--- src/rtl/ifetch_pkg.sv ---
`default_nettype none
// ============================================================================
// Module      : ifetch_pkg
// Description : Shared types and constants for the instruction-fetch
//               controller (state encoding, self-loop opcode, PC step).
// Revision    : 1.0 - initial release
// ============================================================================
package ifetch_pkg;

    // Fetch FSM state encoding (2-bit)
    typedef enum logic [1:0] {
        ST_IDLE  = 2'd0,
        ST_RUN   = 2'd1,
        ST_HALT  = 2'd2,
        ST_FAULT = 2'd3
    } ifetch_state_e;

    // jal x0,0 : a jump to itself, treated as "program finished"
    localparam logic [31:0] SELF_LOOP_INST = 32'h0000_006f;

    // Sequential PC increment (one 32-bit instruction)
    localparam logic [31:0] PC_INC = 32'd4;

endpackage : ifetch_pkg
`default_nettype wire

--- src/rtl/ifetch_npc.sv ---
`default_nettype none
// ============================================================================
// Module      : ifetch_npc
// Description : Combinational next-PC select (redirect > stall/self-loop
//               hold > pc+4) plus alignment and memory-range fault check of
//               the selected next PC.
// Revision    : 1.0 - initial release
// ============================================================================
module ifetch_npc
    import ifetch_pkg::*;
#(
    parameter int IMEM_BYTES = 256
) (
    input  logic [31:0] pc,
    input  logic        stall,
    input  logic        redirect_valid,
    input  logic [31:0] redirect_pc,
    input  logic [31:0] im_inst,
    output logic [31:0] npc,
    output logic        npc_fault,
    output logic        self_loop
);

    localparam logic [31:0] C_IMEM_LIMIT = 32'(IMEM_BYTES);

    // Pick the next PC and flag it if it is misaligned or outside the memory
    always_comb begin
        self_loop = (im_inst == SELF_LOOP_INST) && !stall && !redirect_valid;
        if (redirect_valid) begin
            npc = redirect_pc;
        end else if (stall || self_loop) begin
            npc = pc;
        end else begin
            npc = pc + PC_INC;
        end
        npc_fault = (npc[1:0] != 2'b00) || (npc >= C_IMEM_LIMIT);
    end

endmodule : ifetch_npc
`default_nettype wire

--- src/rtl/ifetch_ctrl.sv ---
`default_nettype none
// ============================================================================
// Module      : ifetch_ctrl
// Description : Instruction-fetch controller. Owns the PC, drives the
//               combinational instruction memory and sequences fetch through
//               IDLE / RUN / HALT / FAULT.
//               Optional macro IFETCH_PERF_CNT_EN adds the fetch_count output
//               (unstalled RUN cycles, wraps at 2^32).
// Revision    : 1.0 - initial release
// ============================================================================
module ifetch_ctrl
    import ifetch_pkg::*;
#(
    parameter logic [31:0] RESET_PC   = 32'h0000_0000,
    parameter int          IMEM_BYTES = 256
) (
    input  logic        clk,
    input  logic        rst_n,
    input  logic        stall,
    input  logic        redirect_valid,
    input  logic [31:0] redirect_pc,
    input  logic        halt_req,
    input  logic        resume_req,
    output logic        im_ce,
    output logic [31:0] im_addr,
    input  logic [31:0] im_inst,
    output logic        inst_valid,
    output logic [31:0] inst_out,
    output logic [31:0] pc_out,
    output logic        halted,
    output logic        fault
`ifdef IFETCH_PERF_CNT_EN
    ,
    output logic [31:0] fetch_count
`endif
);

    ifetch_state_e r_state;
    ifetch_state_e w_state_nxt;
    logic [31:0]   r_pc;
    logic [31:0]   w_pc_nxt;
    logic [31:0]   w_npc;
    logic          w_npc_fault;
    logic          w_self_loop;

    ifetch_npc #(
        .IMEM_BYTES (IMEM_BYTES)
    ) u_npc (
        .pc             (r_pc),
        .stall          (stall),
        .redirect_valid (redirect_valid),
        .redirect_pc    (redirect_pc),
        .im_inst        (im_inst),
        .npc            (w_npc),
        .npc_fault      (w_npc_fault),
        .self_loop      (w_self_loop)
    );

    // State and PC registers; reset wins over everything
    always_ff @(posedge clk) begin
        if (!rst_n) begin
            r_state <= ST_IDLE;
            r_pc    <= RESET_PC;
        end else begin
            r_state <= w_state_nxt;
            r_pc    <= w_pc_nxt;
        end
    end

    // Next state / next PC and outputs decoded from the registered state
    always_comb begin
        w_state_nxt = r_state;
        w_pc_nxt    = r_pc;
        im_ce       = 1'b0;
        inst_valid  = 1'b0;
        inst_out    = 32'h0;
        halted      = 1'b0;
        fault       = 1'b0;
        case (r_state)
            ST_IDLE: begin
                w_state_nxt = ST_RUN;
            end
            ST_RUN: begin
                im_ce      = 1'b1;
                inst_valid = 1'b1;
                inst_out   = im_inst;
                // PC always follows the selection, even into FAULT (debug aid)
                w_pc_nxt   = w_npc;
                if (w_npc_fault) begin
                    w_state_nxt = ST_FAULT;
                end else if (w_self_loop || halt_req) begin
                    w_state_nxt = ST_HALT;
                end
            end
            ST_HALT: begin
                halted = 1'b1;
                // a still-asserted halt_req keeps us parked
                if (resume_req && !halt_req) begin
                    w_state_nxt = ST_RUN;
                end
            end
            default: begin
                fault = 1'b1;
            end
        endcase
    end

    assign im_addr = r_pc;
    assign pc_out  = r_pc;

`ifdef IFETCH_PERF_CNT_EN
    logic [31:0] r_fetch_count;

    // Count unstalled RUN cycles; frozen outside RUN
    always_ff @(posedge clk) begin
        if (!rst_n) begin
            r_fetch_count <= 32'h0;
        end else if ((r_state == ST_RUN) && !stall) begin
            r_fetch_count <= r_fetch_count + 32'd1;
        end
    end

    assign fetch_count = r_fetch_count;
`else
    // No performance counter in this build
`endif

endmodule : ifetch_ctrl
`default_nettype wire

--- config.mk ---
export PLATFORM = ihp-sg13g2
export DESIGN_NAME = ifetch_ctrl
export DESIGN_NICKNAME = d
export VERILOG_FILES = /design/src/rtl/ifetch_pkg.sv /design/src/rtl/ifetch_npc.sv /design/src/rtl/ifetch_ctrl.sv
export SDC_FILE = /design/constraint.sdc
export NUM_CORES = 1
export LEC_CHECK = 0
export BUFFER_PORTS_ARGS = -buffer_cell sg13g2_buf_2
export CAP_MARGIN = 20
export CORE_MARGIN = 20
export CORE_UTILIZATION = 35
export DETAILED_ROUTE_END_ITERATION = 6
export SLEW_MARGIN = 20
export SYNTH_ARGS = -nofsm -noshare
export SYNTH_HDL_FRONTEND = slang
export SYNTH_HIERARCHICAL = 1
export SYNTH_SLANG_ARGS = --single-unit
--- constraint.sdc ---
create_clock -name clk -period 2.2 [get_ports clk]
set_clock_uncertainty 0.1 [all_clocks]
set_input_delay 0.22 -clock clk [delete_from_list [all_inputs] [get_ports clk]]
set_output_delay 0.22 -clock clk [all_outputs]
set_load 0.01 [all_outputs]
==> results.toml, run 1 <==
[yosys]
avgSynthCellArea_sq_um = 12.8
muxShareOfSynthArea = 0.0123
yosysTopAreaCell = "dfrbpq_1"
synth-seq-area-share = 0.282
synth-simple-area-share = 0.390
yosysTopAreaCellShare = 0.282
synthCells = 462
synthDistinctLibCells = 38
synth_xor_area_frac = 0.0515
synth_compound_area_frac = 0.121
synth_area_sq_um = 5910
synth_comb_area_leader = "simple AND/OR/NAND/NOR gates"
synth_seq_cells = 34
synth_ff_type = "dfrbpq_1"
yosysWarnings = 4
ys_top_cells_by_area = "dfrbpq_1 (28%), nand2_1 (8.6%), a21oi_1 (6.9%), and2_1 (5.8%), nand2b_1 (5.8%)"

[timing]
hold_violations = 0
fin_crit_ps = 2110
setup_ws_ps = 94.8
fin_crit_sh = 0.957
rsz0062_at_grt = "yes"
relSlewSlack = 0.897
max_freq_mhz = 475
finalSetupTns_ps = 0
worst_pin_slew_ps = 258
drv_fanout = 0
setup_violations = 0
whs_ps = 100
finalMaxSlewViolations = 0

[cts]
cts_buffer_depth = 2
htreeDepth = 3
clock-sinks = 34
numCtsBuffers = 9
clkLatencyLatePin_ps = 220
cts_tree = "built"
hold_buffers = 0
clkSlewWorstSetupHoldPaths_ps = 40
cts-root-buf = "buf_4"

[drt]
dr.pass1.iters = 4
vias = 3926
route.metal3.wl_mm = 8.28
wire_per_inst_um = 24.2
antenna_left = 0
metal2_length_mm = 8.89
viasPerCell = 5.39
wl_mm = 17.6
drtIter0Drc = 203
drc = 0
wl_metal4_um = 447

[floorplan]
core-area_sq_um = 16200
dieArea_sq_um = 28900
rows = 33
die_w_um = 170
ios = 170
n_tap_cell = 0
die_h_um = 170
initial_core_util = 0.366

[critical_path]
cpLargestDelayFamily = "simple AND/OR/NAND/NOR gates"
path_buf_inv = 0
worstPathCellList = "nand3_1 -> nor4_2 -> and4_2 -> nand3b_1 -> a221oi_1 -> nand4_1 -> nor4_2 -> nand4_1 -> nor3_1 -> nand2b_1 -> a21oi_1"
cpPeakStageDelay_ps = 270
worstPathArrival_ps = 2110
cp_max_fo = 5
critPathLaunchType = "register"
critPathRequiredTime_ps = 2200
critPathSlowestCell = "and4_2"
crit_type = "reg -> reg"
endpoint_kind = "register"

[finish]
drive_gt1_frac = 0.294
final_core_util = 0.498
final_area_sq_um = 8050
num_antenna_cells = 0
nNetsFinal = 795
mostFrequentLayoutCell = "buf_2"
instances_no_fill = 729
syn_to_final_growth_pct = 36.1
regArea_sq_um = 1670
multiInputGateArea_sq_um = 3510
fillers = 1057
final_cell_mix = "buf_2 (173), buf_1 (102), nand2_1 (70)"

[placement]
dpl_cell_area_sq_um = 7650
io_buffers = 169
dp_slack_ps = -103
place_congestion = 0.632
placed_cells = 699
place_hpwl_mm = 14.9

[pwr]
power_leakage_nw = 532
power_density_nw_per_um2 = 196
total_power_mw = 1.58
vdd_drop_max_v = 0.00443

[job]
drv_cap = 0

[outcome]
status = "finished, final reports clean"

[global_routing]
grt_pass1_vias = 3943
grt_max_degree = 9
gr-total-overflow = 0
track_usage = 0.0798
antenna_found_initial = 0
grt_pass1_wl_mm = 26.1

[min_path]
hold_class = "in -> reg"
## routing by layer
metal | part of all wire | vias up | GRT usage
Metal5 | 0 | - | 0
Metal4 | 0.025 | 0 | 0
Metal3 | 0.47 | 100 | 0.134
Metal2 | 0.50 | 1764 | 0.192
Metal1 | - | 2062 | -
## worst paths after layout
| kind | startpoint | end | slack [ps] | cells past startpoint |
|---|---|---|---|---|
| max | im_addr[5] | r_state[1] | 90 | 11 |
| min | resume_req | r_state[0] | 100 | 3 |
| max reg2reg | im_addr[5] | r_state[1] | 90 | 11 |
| min reg2reg | im_addr[1] | im_addr[1] | 240 | 2 |
## where the power goes
group          switching, mW  internal [mW]  total, mW
Sequential            0.0175          0.875      0.893
Combinational          0.196          0.176      0.372
Clock                  0.153          0.158      0.311
## synth_stat cells (all sizes together), types with 6 or more instances
cell type / count
dfrbpq: 34
nand2: 72
nor2: 15
xnor2: 15
o21ai: 26
xor2: 6
nand3: 15
and4: 8
and2: 38
nand4: 10
nand2b: 39
inv: 19
nor2b: 6
nor4: 25
nor3: 11
buf: 58
a21oi: 45
## sequential cells by signal (all words and copies together), names as in the netlist
| name | count |
|---|---|
| im_addr | 32 |
| r_state | 2 |
## cell type report
cell class / count / share of cell area
sequential: 34 / 0.208
timing repair buffer: 277 / 0.292
multi-input combinational: 350 / 0.436
inverter: 19 / 0.0138
clock buffer: 9 / 0.0162
clock inverter: 6 / 0.00406
tie: 34 / 0.0307
## worst min-delay path: cells and delay by family
| kind | cells | cell delay, ps |
|---|---|---|
| AO/OA/AOI/OAI | 1 | 60 |
| AND/OR/NAND/NOR | 1 | 50 |
| buffers and inverters | 1 | 60 |
## cells by family (layout without fill, tap and decap cells)
| group | count (synthesis) | count (layout) |
|---|---|---|
| AOI/OAI and AO/OA | 76 | 76 |
| xor gates and xnor gates | 21 | 21 |
| buffers and inverters | 77 | 311 |
| DFF | 34 | 34 |
| muxes | 4 | 4 |
| other | 1 | 34 |
| and+or+nand+nor | 249 | 249 |
## timing repair
action | 4_1_cts | 5_1_grt
hold endpoints to repair | 0 | 0
endpoints found under the setup margin | 0 | 2
setup buffers | 0 | 15
resized for setup | 0 | 18
Power figures use the tool's default switching activity.
==> run 2: changes to the inputs <==
Settings changed: ABC_AREA set to 1, CAP_MARGIN 20 to unset.
==> results.toml, run 2 <==
[outcome]
status = "finished with violations"
violations = "setup timing"

[min_path]
hold_class = "in -> reg"
holdPathStages = 3

[global_routing]
grt_pass1_vias = 4034
grt_pass1_wl_mm = 26.5
gr-total-overflow = 0
antenna_found_initial = 0
grt_max_degree = 9
track_usage = 0.0807

[yosys]
synthCells = 564
synth_common_cells = "inv_1 (90), nand2_1 (90), nor2_1 (60)"
synth-seq-area-share = 0.277
synth_xor_area_frac = 0.0121
synth_comb_area_leader = "simple AND/OR/NAND/NOR gates"
synth_seq_cells = 34
synth_compound_area_frac = 0.144
synth_area_sq_um = 6010
synthDistinctLibCells = 31
yosysWarnings = 4
synth-simple-area-share = 0.395
avgSynthCellArea_sq_um = 10.6
yosysTopAreaCell = "dfrbpq_1"
yosysTopAreaCellShare = 0.277
ys_top_cells_by_area = "dfrbpq_1 (28%), nand2_1 (11%), inv_1 (8.2%), nor2_1 (7.3%), a21oi_1 (6.9%)"
muxShareOfSynthArea = 0
synth_ff_type = "dfrbpq_1"

[floorplan]
rows = 33
die_h_um = 171
die_w_um = 171
ios = 170
initial_core_util = 0.369
n_tap_cell = 0
dieArea_sq_um = 29200
core-area_sq_um = 16300

[critical_path]
cp_max_fo = 3
worstRegToRegCells = 22
critPathRequiredTime_ps = 2200
worstPathArrival_ps = 2240
critPathLaunchType = "register"
crit_type = "reg -> reg"
endpoint_kind = "register"

[timing]
fin_crit_sh = 1.02
setup_violations = 2
worst_pin_slew_ps = 235
max_freq_mhz = 446
fin_crit_ps = 2240
hold_violations = 0
relSlewSlack = 0.906
rsz0062_at_grt = "yes"
setup_ws_ps = -43.5
finalMaxSlewViolations = 0
drv_fanout = 0

[placement]
dpl_cell_area_sq_um = 7990
place_hpwl_mm = 15.1
place_congestion = 0.535
dp_slack_ps = -132
io_buffers = 169
placed_cells = 803

[drt]
wl_mm = 17.8
drtIter0Drc = 180
dr.pass1.iters = 4
antenna_left = 0
viasPerCell = 5.03
vias = 4173
wire_per_inst_um = 21.4
drc = 0

[finish]
nNetsFinal = 896
mostFrequentLayoutCell = "buf_2"
num_antenna_cells = 0
instances_no_fill = 830
drive_gt1_frac = 0.273
multiInputGateArea_sq_um = 3360
final_core_util = 0.510
fillers = 1062
regArea_sq_um = 1670
final_cell_mix = "buf_2 (172), buf_1 (98), inv_1 (94)"
syn_to_final_growth_pct = 38.2
final_area_sq_um = 8300
largest_register_ffs = 32

[pwr]
power_leakage_nw = 527
total_power_mw = 1.82
vdd_drop_max_v = 0.00284
power_density_nw_per_um2 = 219

[cts]
cts_buffer_depth = 2
hold_buffers = 0
cts-root-buf = "buf_4"
cts_tree = "built"
clkLatencyLatePin_ps = 220
clock-sinks = 34
clkSlewWorstSetupHoldPaths_ps = 40
htreeDepth = 3
numCtsBuffers = 9

[job]
drv_cap = 0
run 2: cell count changes after synthesis, moves of 17 or more:
cell      before  now
inv_1         18   90
nand2b_1      38   16
nor4_1        22    2
and2_1        38    2
nor2b_1        5   39
o21ai_1       26   43
nor2_1        14   60
nand2_1       70   90
run 2: where the power goes:
| part | total [mW] | switching, mW | internal, mW |
|---|---|---|---|
| Combinational | 0.537 | 0.300 | 0.237 |
| Sequential | 0.961 | 0.0428 | 0.918 |
| Clock | 0.322 | 0.163 | 0.158 |
run 2: layout make-up:
type | count | area share
inverter | 96 | 0.0686
multi-input combinational | 380 | 0.404
sequential | 34 | 0.201
clock inverter | 6 | 0.00393
tie | 34 | 0.0297
clock buffer | 9 | 0.0157
timing repair buffer | 271 | 0.276
run 2: timing repair:
action                                  in CTS  in global routing
endpoints found under the setup margin       2                  2
resized for setup                            5                 12
setup buffers                                2                 10
pin swaps                                    6                 15
run 2: logic make-up (layout without fill, tap and decap cells):
| kind of cell | count (synthesis) | count (layout) |
|---|---|---|
| other cells | 1 | 34 |
| compound gates | 94 | 94 |
| simple gates | 281 | 281 |
| buf+inv | 149 | 382 |
| flops | 34 | 34 |
| xor+xnor | 5 | 5 |
run 2: through the flow:
step / setup TNS, ps / hold slack, ps
after floorplan: 0 / 204
after global placement: -126 / 224
after detailed placement: -226 / 232
after CTS: 0 / 95.3
after global routing: -466 / 111
final: -86.6 / 115
run 2: path summary, 6_finish.rpt:
kind | slack [ps] | to | startpoint
max | -40 | r_state[0] | im_addr[5]
min reg2reg | 250 | r_state[0] | r_state[0]
max reg2reg | -40 | r_state[0] | im_addr[5]
min | 110 | im_addr[22] | rst_n
run 2: critical path, stage by stage, from the launching register on:
cell      delay [ps]
dfrbpq_2         200
inv_4             30
nor4_2           180
nand2_2          100
inv_2             40
nand3_1          120
nor3_2           150
nand3_1          180
buf_1            110
buf_1             70
buf_1             70
buf_1             70
nand2b_1          40
nand3_1          110
nand3_1           90
nor2_2            50
nand3_1           50
nor2_1            40
nand2_2           50
buf_1             70
buf_1             70
o21ai_1           60
a21oi_1           70
run 2: metal layers:
layer | GRT usage | vias to the layer above | wire length [um]
Metal1 | - | 2254 | -
Metal2 | 0.214 | 1821 | 9730
Metal3 | 0.118 | 98 | 7400
Metal4 | 0.00126 | 0 | 667
Metal5 | 0 | - | 0
==> run 3: changes to the inputs <==
Settings changed: PLACE_DENSITY set to 0.7.
==> results.toml, run 3 (synthesized netlist as in run 2, its figures left out) <==
[timing]
setup_violations = 1
finalMaxSlewViolations = 0
max_freq_mhz = 454
finalSetupTns_ps = -2.80
drv_fanout = 0
hold_violations = 0
setup_ws_ps = -2.80
relSlewSlack = 0.918
fin_crit_ps = 2200
fin_crit_sh = 1.00
worst_pin_slew_ps = 205
rsz0062_at_grt = "yes"

[floorplan]
die_h_um = 171
rows = 33
ios = 170
core-area_sq_um = 16300
die_w_um = 171
n_tap_cell = 0
dieArea_sq_um = 29200
initial_core_util = 0.369

[cts]
numCtsBuffers = 9
clock-sinks = 34
cts_buffer_depth = 2
cts-root-buf = "buf_4"
cts_tree = "built"
clkSlewWorstSetupHoldPaths_ps = 40
htreeDepth = 3
clkLatencyLatePin_ps = 230
hold_buffers = 0

[placement]
io_buffers = 169
place_hpwl_mm = 15.0
place_congestion = 0.546
dpl_cell_area_sq_um = 7850
placed_cells = 784

[finish]
final_core_util = 0.498
syn_to_final_growth_pct = 35.1
final_area_sq_um = 8110
mostFrequentLayoutCell = "buf_2"
instances_no_fill = 808
nNetsFinal = 874
drive_gt1_frac = 0.271
largest_register_ffs = 32
num_antenna_cells = 0
final_cell_mix = "buf_2 (170), inv_1 (95), nand2_1 (89)"

[critical_path]
worstReg2RegEnd = "r_state[1]"
critPathRequiredTime_ps = 2220
endpoint_kind = "register"
critPathSlowestCell = "dfrbpq_2"
critPathLaunchType = "register"
rrSetupSlack_ps = -3
worstPathCellList = "inv_4 -> nor4_2 -> nand2_2 -> nor3_2 -> nand4_1 -> nor3_2 -> buf_2 -> nand3_1 -> nand2_1 -> nor2_2 -> nor2b_2 -> nand3_1 -> nor2_2 -> nand2_2 -> inv_2 -> nand3_1 -> buf_1 -> a22oi_1 -> nor2_1"
r2r-start = "im_addr[5]"
cp_max_fo = 4
crit_type = "reg -> reg"
path_buf_inv = 4
cpPeakStageDelay_ps = 200
cpLargestDelayFamily = "simple AND/OR/NAND/NOR gates"
worstRegToRegCells = 19
cpMostUsedCell = "nand3_1"
worstPathArrival_ps = 2220

[drt]
wire_per_inst_um = 21.4
drc = 0
antenna_left = 0
dr.pass1.iters = 4
drtIter0Drc = 184
viasPerCell = 5.01
wl_mm = 17.3
vias = 4052

[global_routing]
grt_pass1_vias = 4095
gr-total-overflow = 0
antenna_found_initial = 0
track_usage = 0.0796
grt_pass1_wl_mm = 26.3
grt_max_degree = 9

[pwr]
vdd_drop_max_v = 0.00309
power_density_nw_per_um2 = 222
power_leakage_nw = 534

[min_path]
holdPathStages = 3
hold_end = "im_addr[12]"
holdCritStartpoint = "rst_n"
hold_class = "in -> reg"

[outcome]
violations = "setup timing"
status = "finished with violations"

[job]
drv_cap = 0
## run 3: area by class of cell
class	instances	area, sq um
Multi-Input combinational cell	380	3330
Clock buffer	9	131
Inverter	96	568
Sequential cell	34	1670
Fill cell	1085	8170
Clock inverter	6	32.7
Tie cell	34	247
Timing Repair Buffer	249	2130
## run 3: through the flow
step	power, mW	worst slack (ps)	hold WS, ps
2_1_floorplan	1.26	166	204
3_3_place_gp	1.48	7.72	221
3_5_place_dp	1.49	-71.2	239
4_1_cts	1.81	2.49	102
5_1_grt	1.91	-188	98.6
6_report	1.80	-2.80	101
## run 3: worst reg2reg max path, delay by kind of cell (launching register included)
kind / cells / stage delay, ps
buffers and inverters: 4 / 290
AND/OR/NAND/NOR: 14 / 1440
flip-flops: 1 / 200
AO/OA/AOI/OAI: 1 / 70
## run 3: power by group
group | switching [mW] | internal, mW
clock network | 0.158 | 0.158
logic | 0.293 | 0.229
registers | 0.0441 | 0.919
total | 0.496 | 1.31
## run 3: repair_timing
| item | in CTS | in global routing |
|---|---|---|
| resized for setup | 4 | 6 |
| endpoints found under the setup margin | 1 | 2 |
| pin swaps | 4 | 1 |
| setup buffers | 3 | 6 |
| endpoints found under the hold margin | 0 | 0 |
## run 3: layer usage
metal	part of all wire	track usage	routed length, um
Metal3	0.42	0.121	7260
Metal2	0.56	0.207	9610
Metal4	0.025	0	440
Metal5	0	0	0
## run 3: how the worst max path moves through the flow
stage                start    endpoint  cells after the start
2_1_floorplan   im_addr[5]  r_state[0]                     18
3_3_place_gp   im_inst[17]  r_state[0]                     24
3_5_place_dp   im_inst[29]  r_state[0]                     24
4_1_cts         im_addr[2]  r_state[0]                     19
5_1_grt         im_addr[3]  r_state[1]                     19
6_report        im_addr[5]  r_state[1]                     19
